===== src/rtl/dsp_fir_stream_engine.sv =====
// Streaming signed FIR/MAC engine: one MAC per cycle over TAPS taps, with a
// runtime-loadable coefficient bank, bypass mode, round/saturate, and statistics counters.
module dsp_fir_stream_engine #(
  parameter int DATA_W  = 8,
  parameter int COEFF_W = 8,
  parameter int TAPS    = 16,
  parameter int SHIFT   = 0,
  parameter int ACC_W   = DATA_W + COEFF_W + $clog2(TAPS)
) (
  input  logic                      clk,
  input  logic                      rst,
  input  logic                      mode,
  input  logic                      flush,
  input  logic                      coef_we,
  input  logic [$clog2(TAPS)-1:0]   coef_addr,
  input  logic signed [COEFF_W-1:0] coef_data,
  output logic                      coef_err,
  input  logic                      s_valid,
  output logic                      s_ready,
  input  logic signed [DATA_W-1:0]  s_data,
  output logic                      m_valid,
  input  logic                      m_ready,
  output logic signed [DATA_W-1:0]  m_data,
  output logic                      m_sat,
  output logic                      busy,
  output logic [31:0]               sample_count,
  output logic [31:0]               sat_count
);
  // state | meaning
  // IDLE  | ready for a sample, coefficient writes and flush
  // MAC   | one tap per cycle, final result registered on the last tap
  // OUT   | result held on m_data until m_ready
  typedef enum logic [1:0] {IDLE, MAC, OUT} state_t;

  localparam int TW = $clog2(TAPS);
  localparam logic [TW-1:0] LAST_TAP = TW'(TAPS - 1);
  localparam logic signed [ACC_W:0] RND   = (ACC_W+1)'((1 << SHIFT) >> 1);
  localparam logic signed [ACC_W:0] MAX_V = (ACC_W+1)'((1 << (DATA_W-1)) - 1);
  localparam logic signed [ACC_W:0] MIN_V = (ACC_W+1)'(-(1 << (DATA_W-1)));

  state_t state, state_nx;
  logic signed [DATA_W-1:0]  delay [TAPS];
  logic signed [COEFF_W-1:0] coeff [TAPS];
  logic signed [ACC_W-1:0]   acc, d_ext, c_ext, prod, acc_sum;
  logic signed [ACC_W:0]     rnd, shr;
  logic signed [DATA_W-1:0]  res_data;
  logic                      res_sat;
  logic [TW-1:0]             tap;
  logic                      accept;

  assign s_ready = (state == IDLE) && !rst;
  assign accept  = s_valid && s_ready;
  assign m_valid = (state == OUT);
  assign busy    = (state != IDLE);

  // The last tap's product is folded in combinationally so the result
  // register loads on the same edge that closes the MAC phase.
  always_comb begin
    d_ext    = {{(ACC_W-DATA_W){delay[tap][DATA_W-1]}}, delay[tap]};
    c_ext    = {{(ACC_W-COEFF_W){coeff[tap][COEFF_W-1]}}, coeff[tap]};
    prod     = d_ext * c_ext;
    acc_sum  = acc + prod;
    rnd      = {acc_sum[ACC_W-1], acc_sum} + RND;
    shr      = rnd >>> SHIFT;
    res_data = shr[DATA_W-1:0];
    res_sat  = 1'b0;
    if (shr > MAX_V) begin
      res_data = MAX_V[DATA_W-1:0];
      res_sat  = 1'b1;
    end else if (shr < MIN_V) begin
      res_data = MIN_V[DATA_W-1:0];
      res_sat  = 1'b1;
    end
  end

  always_comb begin
    state_nx = state;
    case (state)
      IDLE:    if (accept) state_nx = mode ? OUT : MAC;
      MAC:     if (tap == LAST_TAP) state_nx = OUT;
      OUT:     if (m_ready) state_nx = IDLE;
      default: state_nx = IDLE;
    endcase
  end

  always_ff @(posedge clk or posedge rst) begin
    if (rst) begin
      state        <= IDLE;
      acc          <= '0;
      tap          <= '0;
      m_data       <= '0;
      m_sat        <= 1'b0;
      coef_err     <= 1'b0;
      sample_count <= '0;
      sat_count    <= '0;
      for (int k = 0; k < TAPS; k++) begin
        delay[k] <= '0;
        coeff[k] <= '0;
      end
    end else begin
      state    <= state_nx;
      coef_err <= coef_we && (state != IDLE);
      if (coef_we && state == IDLE) coeff[coef_addr] <= coef_data;
      case (state)
        IDLE: begin
          if (accept) begin
            for (int k = 1; k < TAPS; k++) delay[k] <= flush ? '0 : delay[k-1];
            delay[0] <= s_data;
            acc      <= '0;
            tap      <= '0;
            if (mode) begin
              m_data <= s_data;
              m_sat  <= 1'b0;
            end
          end else if (flush) begin
            for (int k = 0; k < TAPS; k++) delay[k] <= '0;
          end
        end
        MAC: begin
          acc <= acc_sum;
          tap <= tap + 1'b1;
          if (tap == LAST_TAP) begin
            m_data <= res_data;
            m_sat  <= res_sat;
          end
        end
        OUT: begin
          if (m_ready) begin
            sample_count <= sample_count + 32'd1;
            if (m_sat) sat_count <= sat_count + 32'd1;
          end
        end
        default: ;
      endcase
    end
  end
endmodule

===== config.mk =====
export PLATFORM = asap7
export DESIGN_NAME = dsp_fir_stream_engine
export DESIGN_NICKNAME = d
export VERILOG_FILES = /design/src/rtl/dsp_fir_stream_engine.sv
export SDC_FILE = /design/constraint.sdc
export NUM_CORES = 1
export LEC_CHECK = 0
export BUFFER_PORTS_ARGS = -buffer_cell BUFx4_ASAP7_75t_R
export CORE_MARGIN = 1
export CORE_UTILIZATION = 45
export CORNER = WC
export DETAILED_ROUTE_END_ITERATION = 16
export GPL_TIMING_DRIVEN = 0
export PLACE_DENSITY = 0.6
export SLEW_MARGIN = 40
export SYNTH_ARGS = -nofsm -noshare
export SYNTH_HDL_FRONTEND = slang
export SYNTH_SLANG_ARGS = --single-unit
export TNS_END_PERCENT = 30

===== constraint.sdc =====
# times in ps, capacitances in fF
create_clock -name clk -period 2170 [get_ports clk]
set_input_delay 108.5 -clock clk [delete_from_list [all_inputs] [get_ports clk]]
set_output_delay 108.5 -clock clk [all_outputs]
set_load 0.5 [all_outputs]

==> results_dict.tcl, run 1 <==
set metrics [dict create \
    grt_pass1_vias 19700 \
    slew_violations 0 \
    grt_pass1_wl_um 11500 \
    antenna_left 0 \
    hp-class "in -> reg" \
    drive_gt1_share_pct 33.6 \
    synthFlopType "DFFASRHQNx1" \
    portBuffers 101 \
    finalNetCount 2771 \
    netlist_area_sq_um 314 \
    die_w_um 28.4 \
    io_pins 104 \
    cp_max_fo 10 \
    grt.total_usage_pct 11.3 \
    cp-start-kind "flip-flop" \
    ctsResizeCount 0 \
    grt_max_degree 26 \
    ys_ff_latch 356 \
    worst_path_most_repeated_cell "BUFx2" \
    critical_path_class "reg -> reg" \
    finalHoldViolCount 0 \
    post-place-cells 2884 \
    yosysTopAreaCell "DFFASRHQNx1" \
    final_cell_mix "DFFASRHQNx1 (356), TIEHIx1 (356), INVx1 (271)" \
    yosys.area.top_type_share_pct 43.0 \
    synth.distinct_cells 40 \
    gp_congestion 0.586 \
    ys_seq_area_share_pct 43.0 \
    wl_per_cell_um 2.61 \
    yosysWarnings 1 \
    clk_latency_ps 139 \
    finClkSkew_ps 16.2 \
    initial_core_util_pct 45.5 \
    fin_util_pct 52.6 \
    cts_buffer_depth 3 \
    layout.cells.non_filler 2937 \
    grt-ovfl-total 0 \
    rsz0062_at_grt "no" \
    routed_wl_um 7660 \
    core_area_sq_um 690 \
    critPathRequiredTime_ps 2277 \
    tightest_slew_ps 162 \
    die_area_sq_um 808 \
    crit_slowest_cell "FAx1" \
    dp_slack_ps 10.0 \
    routed-via-count 22100 \
    rows 97 \
    arrival_ps 2192 \
    dp_hpwl_um 5690 \
    syn_inst 2156 \
    max_freq_mhz 480 \
    relSlewSlack_pct 49.5 \
    area_growth_pct 15.6 \
    drt_iter0_drc 670 \
    setup_slack_ps 84.5 \
    h-tree-depth 1 \
    maxCapViolCount 0 \
    avgSynthCellArea_sq_um 0.146 \
    viasPerCell 7.52 \
    cp-end-kind "flip-flop" \
    cts_tree "built" \
    period_share_pct 96.1 \
    clock-root-buffer "BUFx8" \
    setup_viol 0 \
    synth.area.top_cells "DFFASRHQNx1 (43%), NAND2x1 (6.4%), OAI22x1 (6.1%), XNOR2x2 (5.6%), OA21x2 (5.1%)" \
    die_h_um 28.4 \
    insertedDiodeCount 0 \
    drtPass1Iterations 6 \
    fin_setup_tns_ps 0 \
    numCtsBuffers 23 \
    async_flop_share_pct 100 \
    clkTransAtPathRegs_ps 24 \
    fin_crit_ps 2085 \
    status "finished clean" \
    crit_path_max_incr_delay_ps 125 \
    drc 0 \
    cts_sinks 356 \
]
-- critical path: cells and delay by family (launching register included) --
kind            cells  cell delay [ps]
xor+xnor            2              121
compound gates      9              473
buf+inv            13              693
fa+ha+maj           4              311
simple gates        7              327
flops               1              106
-- area by class of cell --
type	instances	area, sq um
multi-input cells	1374	156
plain buffers	149	10.9
clock inverters	9	0.919
fillers	3614	327
clock buffers	33	8.51
well taps	243	7.09
repair buffers	141	16.8
flip-flops and latches	356	135
tie cells	356	15.6
inverters	276	12.2
-- Yosys cell counts (all sizes together), types with 14 or more instances --
master	instances
OR3	67
AND3	29
XNOR2	109
AO21	128
DFFASRHQN	356
OR4	25
OAI22	132
OA211	97
BUF	149
MAJ	14
OAI21	29
XOR2	19
AND2	119
OR2	36
NOR2	34
OA21	157
NAND2	231
INV	276
AOI21	14
FA	67
-- timing repair --
item / in CTS / in global routing
hold buffers: 1 / 0
setup endpoints to repair: 0 / 9
hold endpoints to repair: 1 / 0
setup buffers: 0 / 5
-- state kept, by name, summed over array words and instances (netlist names), 2 cells and up --
name / count
acc: 20
delay: 128
sample_count: 32
m_data: 8
coeff: 128
sat_count: 32
tap: 4
state: 2
-- logic make-up (layout without fill, tap and decap cells) --
kind of cell,Yosys count,count (layout),share of synthesized area (%)
AO/OA/AOI/OAI,602,602,22.2
AND/OR/NAND/NOR,563,563,16.0
buffers and inverters,425,608,7.32
flip-flops,356,356,43.0
XOR/XNOR,128,128,6.54
adder cells (fa/ha/maj),81,81,4.94
other,1,356,0.0139
-- worst paths after layout --
check | start | end | slack [ps] | depth (start not counted)
hold / removal | mode | state[0]$_DFFE_PP0P_ | 11 | 3
setup reg to reg | tap[0]$_DFFE_PP0P_ | m_data[2]$_DFFE_PP0P_ | 85 | 35
max in group asynchronous | rst | coeff[78]$_DFFE_PP0P_ | 1916 | 8
hold reg to reg | delay[0]$_DFFE_PP0P_ | delay[0]$_DFFE_PP0P_ | 84 | 1
setup / recovery | tap[0]$_DFFE_PP0P_ | m_data[2]$_DFFE_PP0P_ | 85 | 35
min in group asynchronous | rst | delay[124]$_DFFE_PP0P_ | 12 | 3
-- metrics by stage --
stage	cell area, sq um	hold slack, ps
2_1_floorplan	330	79.5
3_3_place_gp	347	83.1
3_5_place_dp	353	84.0
4_1_cts	362	6.18
5_1_grt	363	2.57
6_report	363	11.2
-- per-layer routing --
layer	global-route usage (%)	vias up	wire length [um]
M7	0	-	0
M6	0	0	0
M5	1.77	0	182
M4	2.02	150	686
M3	24.0	1257	3920
M2	27.3	13000	2870
M1	-	7724	-
Power of run 1 is left out: the tool's default activity adds up to more than one toggle a clock period on the data nets, which glitch-free logic cannot reach.
==> inputs of run 2 (changes only) <==
==> constraint.sdc (replaced) <==
# times in ps, capacitances in fF
create_clock -name clk -period 2040 [get_ports clk]
set_input_delay 102 -clock clk [delete_from_list [all_inputs] [get_ports clk]]
set_output_delay 102 -clock clk [all_outputs]
set_load 0.5 [all_outputs]
==> run 2 against run 1 <==
Against the previous run:
- core utilization is essentially flat
- sequential share of layout area about the same
- via count is 0.24% lower
- non-clock buffer count fell by 1
- clock skew is 0.14 ps lower
- design area is essentially flat
- cell count is essentially flat
- worst setup slack got worse by 23 ps
- critical endpoint unchanged
==> results_dict.tcl, run 2 (synthesis gave the netlist of run 1 again) <==
set metrics [dict create \
    m3_length_um 3930 \
    grt_pass1_vias 19700 \
    drc 0 \
    routed-via-count 22000 \
    cts_tree "built" \
    gp_congestion 0.586 \
    crit_path_max_incr_delay_ps 125 \
    top_regs "coeff: 128 flops, delay: 128 flops" \
    worst_path_most_repeated_cell "BUFx2" \
    grt.total_usage_pct 11.3 \
    cp-start-kind "flip-flop" \
    critPathRequiredTime_ps 2146 \
    rsz0062_at_grt "no" \
    numCtsBuffers 23 \
    holdWs_ps 8.90 \
    portBuffers 101 \
    cts_sinks 356 \
    routed_wl_um 7650 \
    insertedDiodeCount 0 \
    fillCellCount 3619 \
    finClkSkew_ps 16.1 \
    clk_latency_ps 139 \
    cp-end-kind "flip-flop" \
    final_cell_mix "DFFASRHQNx1 (356), TIEHIx1 (356), INVx1 (271)" \
    grt-ovfl-total 0 \
    m4_length_um 672 \
    cp_max_fo 10 \
    maxCapViolCount 0 \
    die_area_sq_um 808 \
    drtPass1Iterations 6 \
    m2_length_um 2870 \
    slew_violations 0 \
    crit_slowest_cell "FAx1" \
    status "finished clean" \
    tightest_slew_ps 176 \
    period_share_pct 97.0 \
    fin_crit_ps 1978 \
    critical_path_class "reg -> reg" \
    setup_viol 0 \
    finalNetCount 2770 \
    relSlewSlack_pct 45.0 \
    area_growth_pct 15.6 \
    grt_pass1_wl_um 11600 \
    die_w_um 28.4 \
    die_h_um 28.4 \
    arrival_ps 2084 \
    clkTransAtPathRegs_ps 24 \
    wl_per_cell_um 2.60 \
    finalHoldViolCount 0 \
    drt_iter0_drc 643 \
    grt_max_degree 26 \
    rows 97 \
    h-tree-depth 1 \
    dp_hpwl_um 5690 \
    initial_core_util_pct 45.5 \
    io_pins 104 \
    viasPerCell 7.51 \
    drive_gt1_share_pct 33.6 \
    cts_buffer_depth 3 \
    antenna_left 0 \
    max_freq_mhz 506 \
    clock-root-buffer "BUFx8" \
    core_area_sq_um 690 \
    hp-class "in -> reg" \
]
## run 2: cell count changes in the layout (fill, tap and decap cells not counted)
cell and delta:
BUFx3 +8, NOR2x2 +1, BUFx5 +1, BUFx4f +1
BUFx2 -11, NOR2x1 -1
## run 2: layer usage
layer	vias up	global-route usage (%)	share of wire, %
M1	7723	-	-
M2	12900	27.3	38
M3	1228	24.1	51
M4	151	1.98	8.8
M5	0	1.75	2.3
M6	0	0	0
M7	-	0	0
## run 2: final timing paths
| check | startpoint | end | slack, ps | cells after the start |
|---|---|---|---|---|
| hold reg to reg | delay[0]$_DFFE_PP0P_ | delay[0]$_DFFE_PP0P_ | 84 | 1 |
| max in group asynchronous | rst | coeff[78]$_DFFE_PP0P_ | 1763 | 9 |
| setup reg to reg | tap[0]$_DFFE_PP0P_ | m_data[2]$_DFFE_PP0P_ | 62 | 33 |
| setup / recovery | tap[0]$_DFFE_PP0P_ | m_data[2]$_DFFE_PP0P_ | 62 | 33 |
| hold / removal | s_data[4] | delay[124]$_DFFE_PP0P_ | 9 | 2 |
| min in group asynchronous | rst | delay[124]$_DFFE_PP0P_ | 31 | 4 |
## run 2: area by class of cell
cell class	instances	area (sq um)	area share, %
multi-input cells	1374	156	43.0
flip-flops and latches	356	135	37.2
repair buffers	142	16.9	4.65
tie cells	356	15.6	4.29
inverters	276	12.2	3.35
plain buffers	147	10.9	3.01
clock buffers	33	8.51	2.34
well taps	243	7.09	1.95
clock inverters	9	0.919	0.253
## run 2: worst max-delay path: cells and delay by family (launching register included)
family / cells / cell delay (ps)
AOI/OAI and AO/OA: 10 / 521
xor gates and xnor gates: 4 / 251
adders and majority gates: 3 / 240
buffers and inverters: 10 / 505
DFF: 1 / 113
and+or+nand+nor: 6 / 297
## run 2: per-stage QoR
stage          instances  utilization, %  instance area [sq um]  setup TNS, ps  worst slack [ps]
5_1_grt             2936            52.6                    363              0             0.286
6_report            2936            52.6                    363              0              61.9
4_1_cts             2929            52.5                    362              0              4.28
3_5_place_dp        2884            51.1                    353           -866              -120
3_3_place_gp        2855            50.3                    347        -126332              -390
2_1_floorplan       2511               -                    330              0               156
## run 2: what timing repair did
| action | 4_1_cts | 5_1_grt |
|---|---|---|
| hold endpoints to repair | 2 | 2 |
| hold buffers | 2 | 2 |
| setup buffers | 2 | 1 |
| pin swaps | 3 | 4 |
| setup endpoints to repair | 9 | 8 |
| cloned | 0 | 0 |
| gates resized for setup | 2 | 13 |
Power of run 2 is left out for the same reason.
==> inputs of run 3 (changes only) <==
--- a/config.mk
+++ b/config.mk
@@ -6,9 +6,11 @@
 export NUM_CORES = 1
 export LEC_CHECK = 0
 export BUFFER_PORTS_ARGS = -buffer_cell BUFx4_ASAP7_75t_R
+export CORE_ASPECT_RATIO = 1.4
 export CORE_MARGIN = 1
 export CORE_UTILIZATION = 45
 export CORNER = WC
+export CTS_CLUSTER_SIZE = 10
 export DETAILED_ROUTE_END_ITERATION = 16
 export GPL_TIMING_DRIVEN = 0
 export PLACE_DENSITY = 0.6
==> run 3 against run 2 <==
Against the previous run:
- critical path depth is the same
- flip-flop and latch count is the same
- maximum frequency grew 0.38%
- core utilization grew 0.37 points
==> results_dict.tcl, run 3 (synthesis gave the netlist of run 1 again) <==
set metrics [dict create \
    fillCellCount 3560 \
    insertedDiodeCount 0 \
    max_freq_mhz 507 \
    fin_util_pct 53.0 \
    finClkSkew_ps 16.7 \
    arrival_ps 2097 \
    drc 0 \
    routed_wl_um 7900 \
    area_growth_pct 16.6 \
    initial_core_util_pct 45.5 \
    dp_hpwl_um 5960 \
    finalNetCount 2783 \
    h-tree-depth 2 \
    post-place-cells 2869 \
    clk_latency_ps 141 \
    cp_max_fo 10 \
    portBuffers 101 \
    critical_path_class "reg -> reg" \
    grt-ovfl-total 0 \
    tightest_slew_ps 189 \
    clock-root-buffer "BUFx8" \
    finalHoldViolCount 0 \
    cp-end-kind "flip-flop" \
    cp-start-kind "flip-flop" \
    maxCapViolCount 0 \
    status "finished clean" \
    grt_pass1_wl_um 11900 \
    fin_setup_tns_ps 0 \
    antenna_left 0 \
    crit_path_max_incr_delay_ps 123 \
    worst_path_most_repeated_cell "FAx1" \
    layout.cells.non_filler 2921 \
    hp-class "in -> reg" \
    clkTransAtPathRegs_ps 17 \
    grt_pass1_vias 20400 \
    final_cell_mix "DFFASRHQNx1 (356), TIEHIx1 (356), INVx1 (271)" \
    grt.total_usage_pct 11.8 \
    die_h_um 33.3 \
    slew_violations 0 \
    rows 115 \
    die_area_sq_um 809 \
    drt_iter0_drc 434 \
    setup_viol 0 \
    viasPerCell 7.57 \
    cts_tree "built" \
    die_w_um 24.3 \
    routed-via-count 22100 \
    fin_crit_ps 1971 \
    core_area_sq_um 691 \
    critPathRequiredTime_ps 2166 \
    gp_congestion 0.580 \
    drtPass1Iterations 4 \
    period_share_pct 96.6 \
    top_regs "coeff: 128 flops, delay: 128 flops" \
    drive_gt1_share_pct 33.5 \
    io_pins 104 \
    rsz0062_at_grt "no" \
    grt_max_degree 25 \
    numCtsBuffers 41 \
    cts_sinks 356 \
    relSlewSlack_pct 41.1 \
    crit_slowest_cell "FAx1" \
    wl_per_cell_um 2.71 \
    cts_buffer_depth 3 \
]
==> run 3: cell count changes in the layout (fill, tap and decap cells not counted), sizes merged <==
cell	change
INV	-7
CKINVDC	+1
BUF	+4
==> run 3: final cells by class <==
| cell class | count | area, sq um | area share (%) |
|---|---|---|---|
| Multi-Input combinational cell | 1374 | 156 | 42.6 |
| Sequential cell | 356 | 135 | 36.9 |
| Inverter | 276 | 12.2 | 3.33 |
| Buffer | 146 | 10.8 | 2.95 |
| Clock inverter | 3 | 0.773 | 0.211 |
| Timing Repair Buffer | 138 | 16.3 | 4.45 |
| Clock buffer | 42 | 12.7 | 3.48 |
| Tap cell | 230 | 6.71 | 1.83 |
| Tie cell | 356 | 15.6 | 4.25 |
==> run 3: path summary, 6_finish.rpt <==
path | startpoint | end | slack, ps | depth (start not counted)
worst max-delay path | tap[1]$_DFFE_PP0P_ | m_data[3]$_DFFE_PP0P_ | 69 | 33
worst min-delay path | s_data[5] | delay[125]$_DFFE_PP0P_ | 12 | 2
worst max register to register | tap[1]$_DFFE_PP0P_ | m_data[3]$_DFFE_PP0P_ | 69 | 33
worst min register to register | delay[23]$_DFFE_PP0P_ | delay[15]$_DFFE_PP0P_ | 81 | 1
max in group asynchronous | rst | coeff[40]$_DFFE_PP0P_ | 1784 | 7
min in group asynchronous | rst | m_data[4]$_DFFE_PP0P_ | 19 | 3
==> run 3: worst max-delay path: cells and delay by family (launching register included) <==
family	cells	cell delay, ps
adder cells (fa/ha/maj)	7	551
XOR/XNOR	1	68
AND/OR/NAND/NOR	5	211
buffers and inverters	10	465
AO/OA/AOI/OAI	10	545
flip-flops	1	100
==> run 3: timing repair <==
item,in CTS,in global routing
setup endpoints to repair,9,8
gates resized for setup,3,5
pin swaps,3,4
hold endpoints to repair,11,0
setup buffers,2,2
hold buffers,2,0
==> run 3: per-layer routing <==
layer	GRT usage, %	up-vias	wire length, um
M7	0.0478	-	3
M6	0	2	1
M5	2.13	4	181
M4	1.85	170	565
M3	27.9	1165	4480
M2	25.0	13000	2670
M1	-	7732	-
==> run 3: per-stage QoR <==
stage          worst slack (ps)  hold slack, ps  area, sq um
6_report                   69.5            12.4          366
5_1_grt                    3.64            2.69          366
4_1_cts                    6.29            4.62          366
3_5_place_dp               -125            83.2          352
3_3_place_gp               -369            84.2          347
2_1_floorplan               156            79.5          330
Power of run 3 is left out for the same reason.
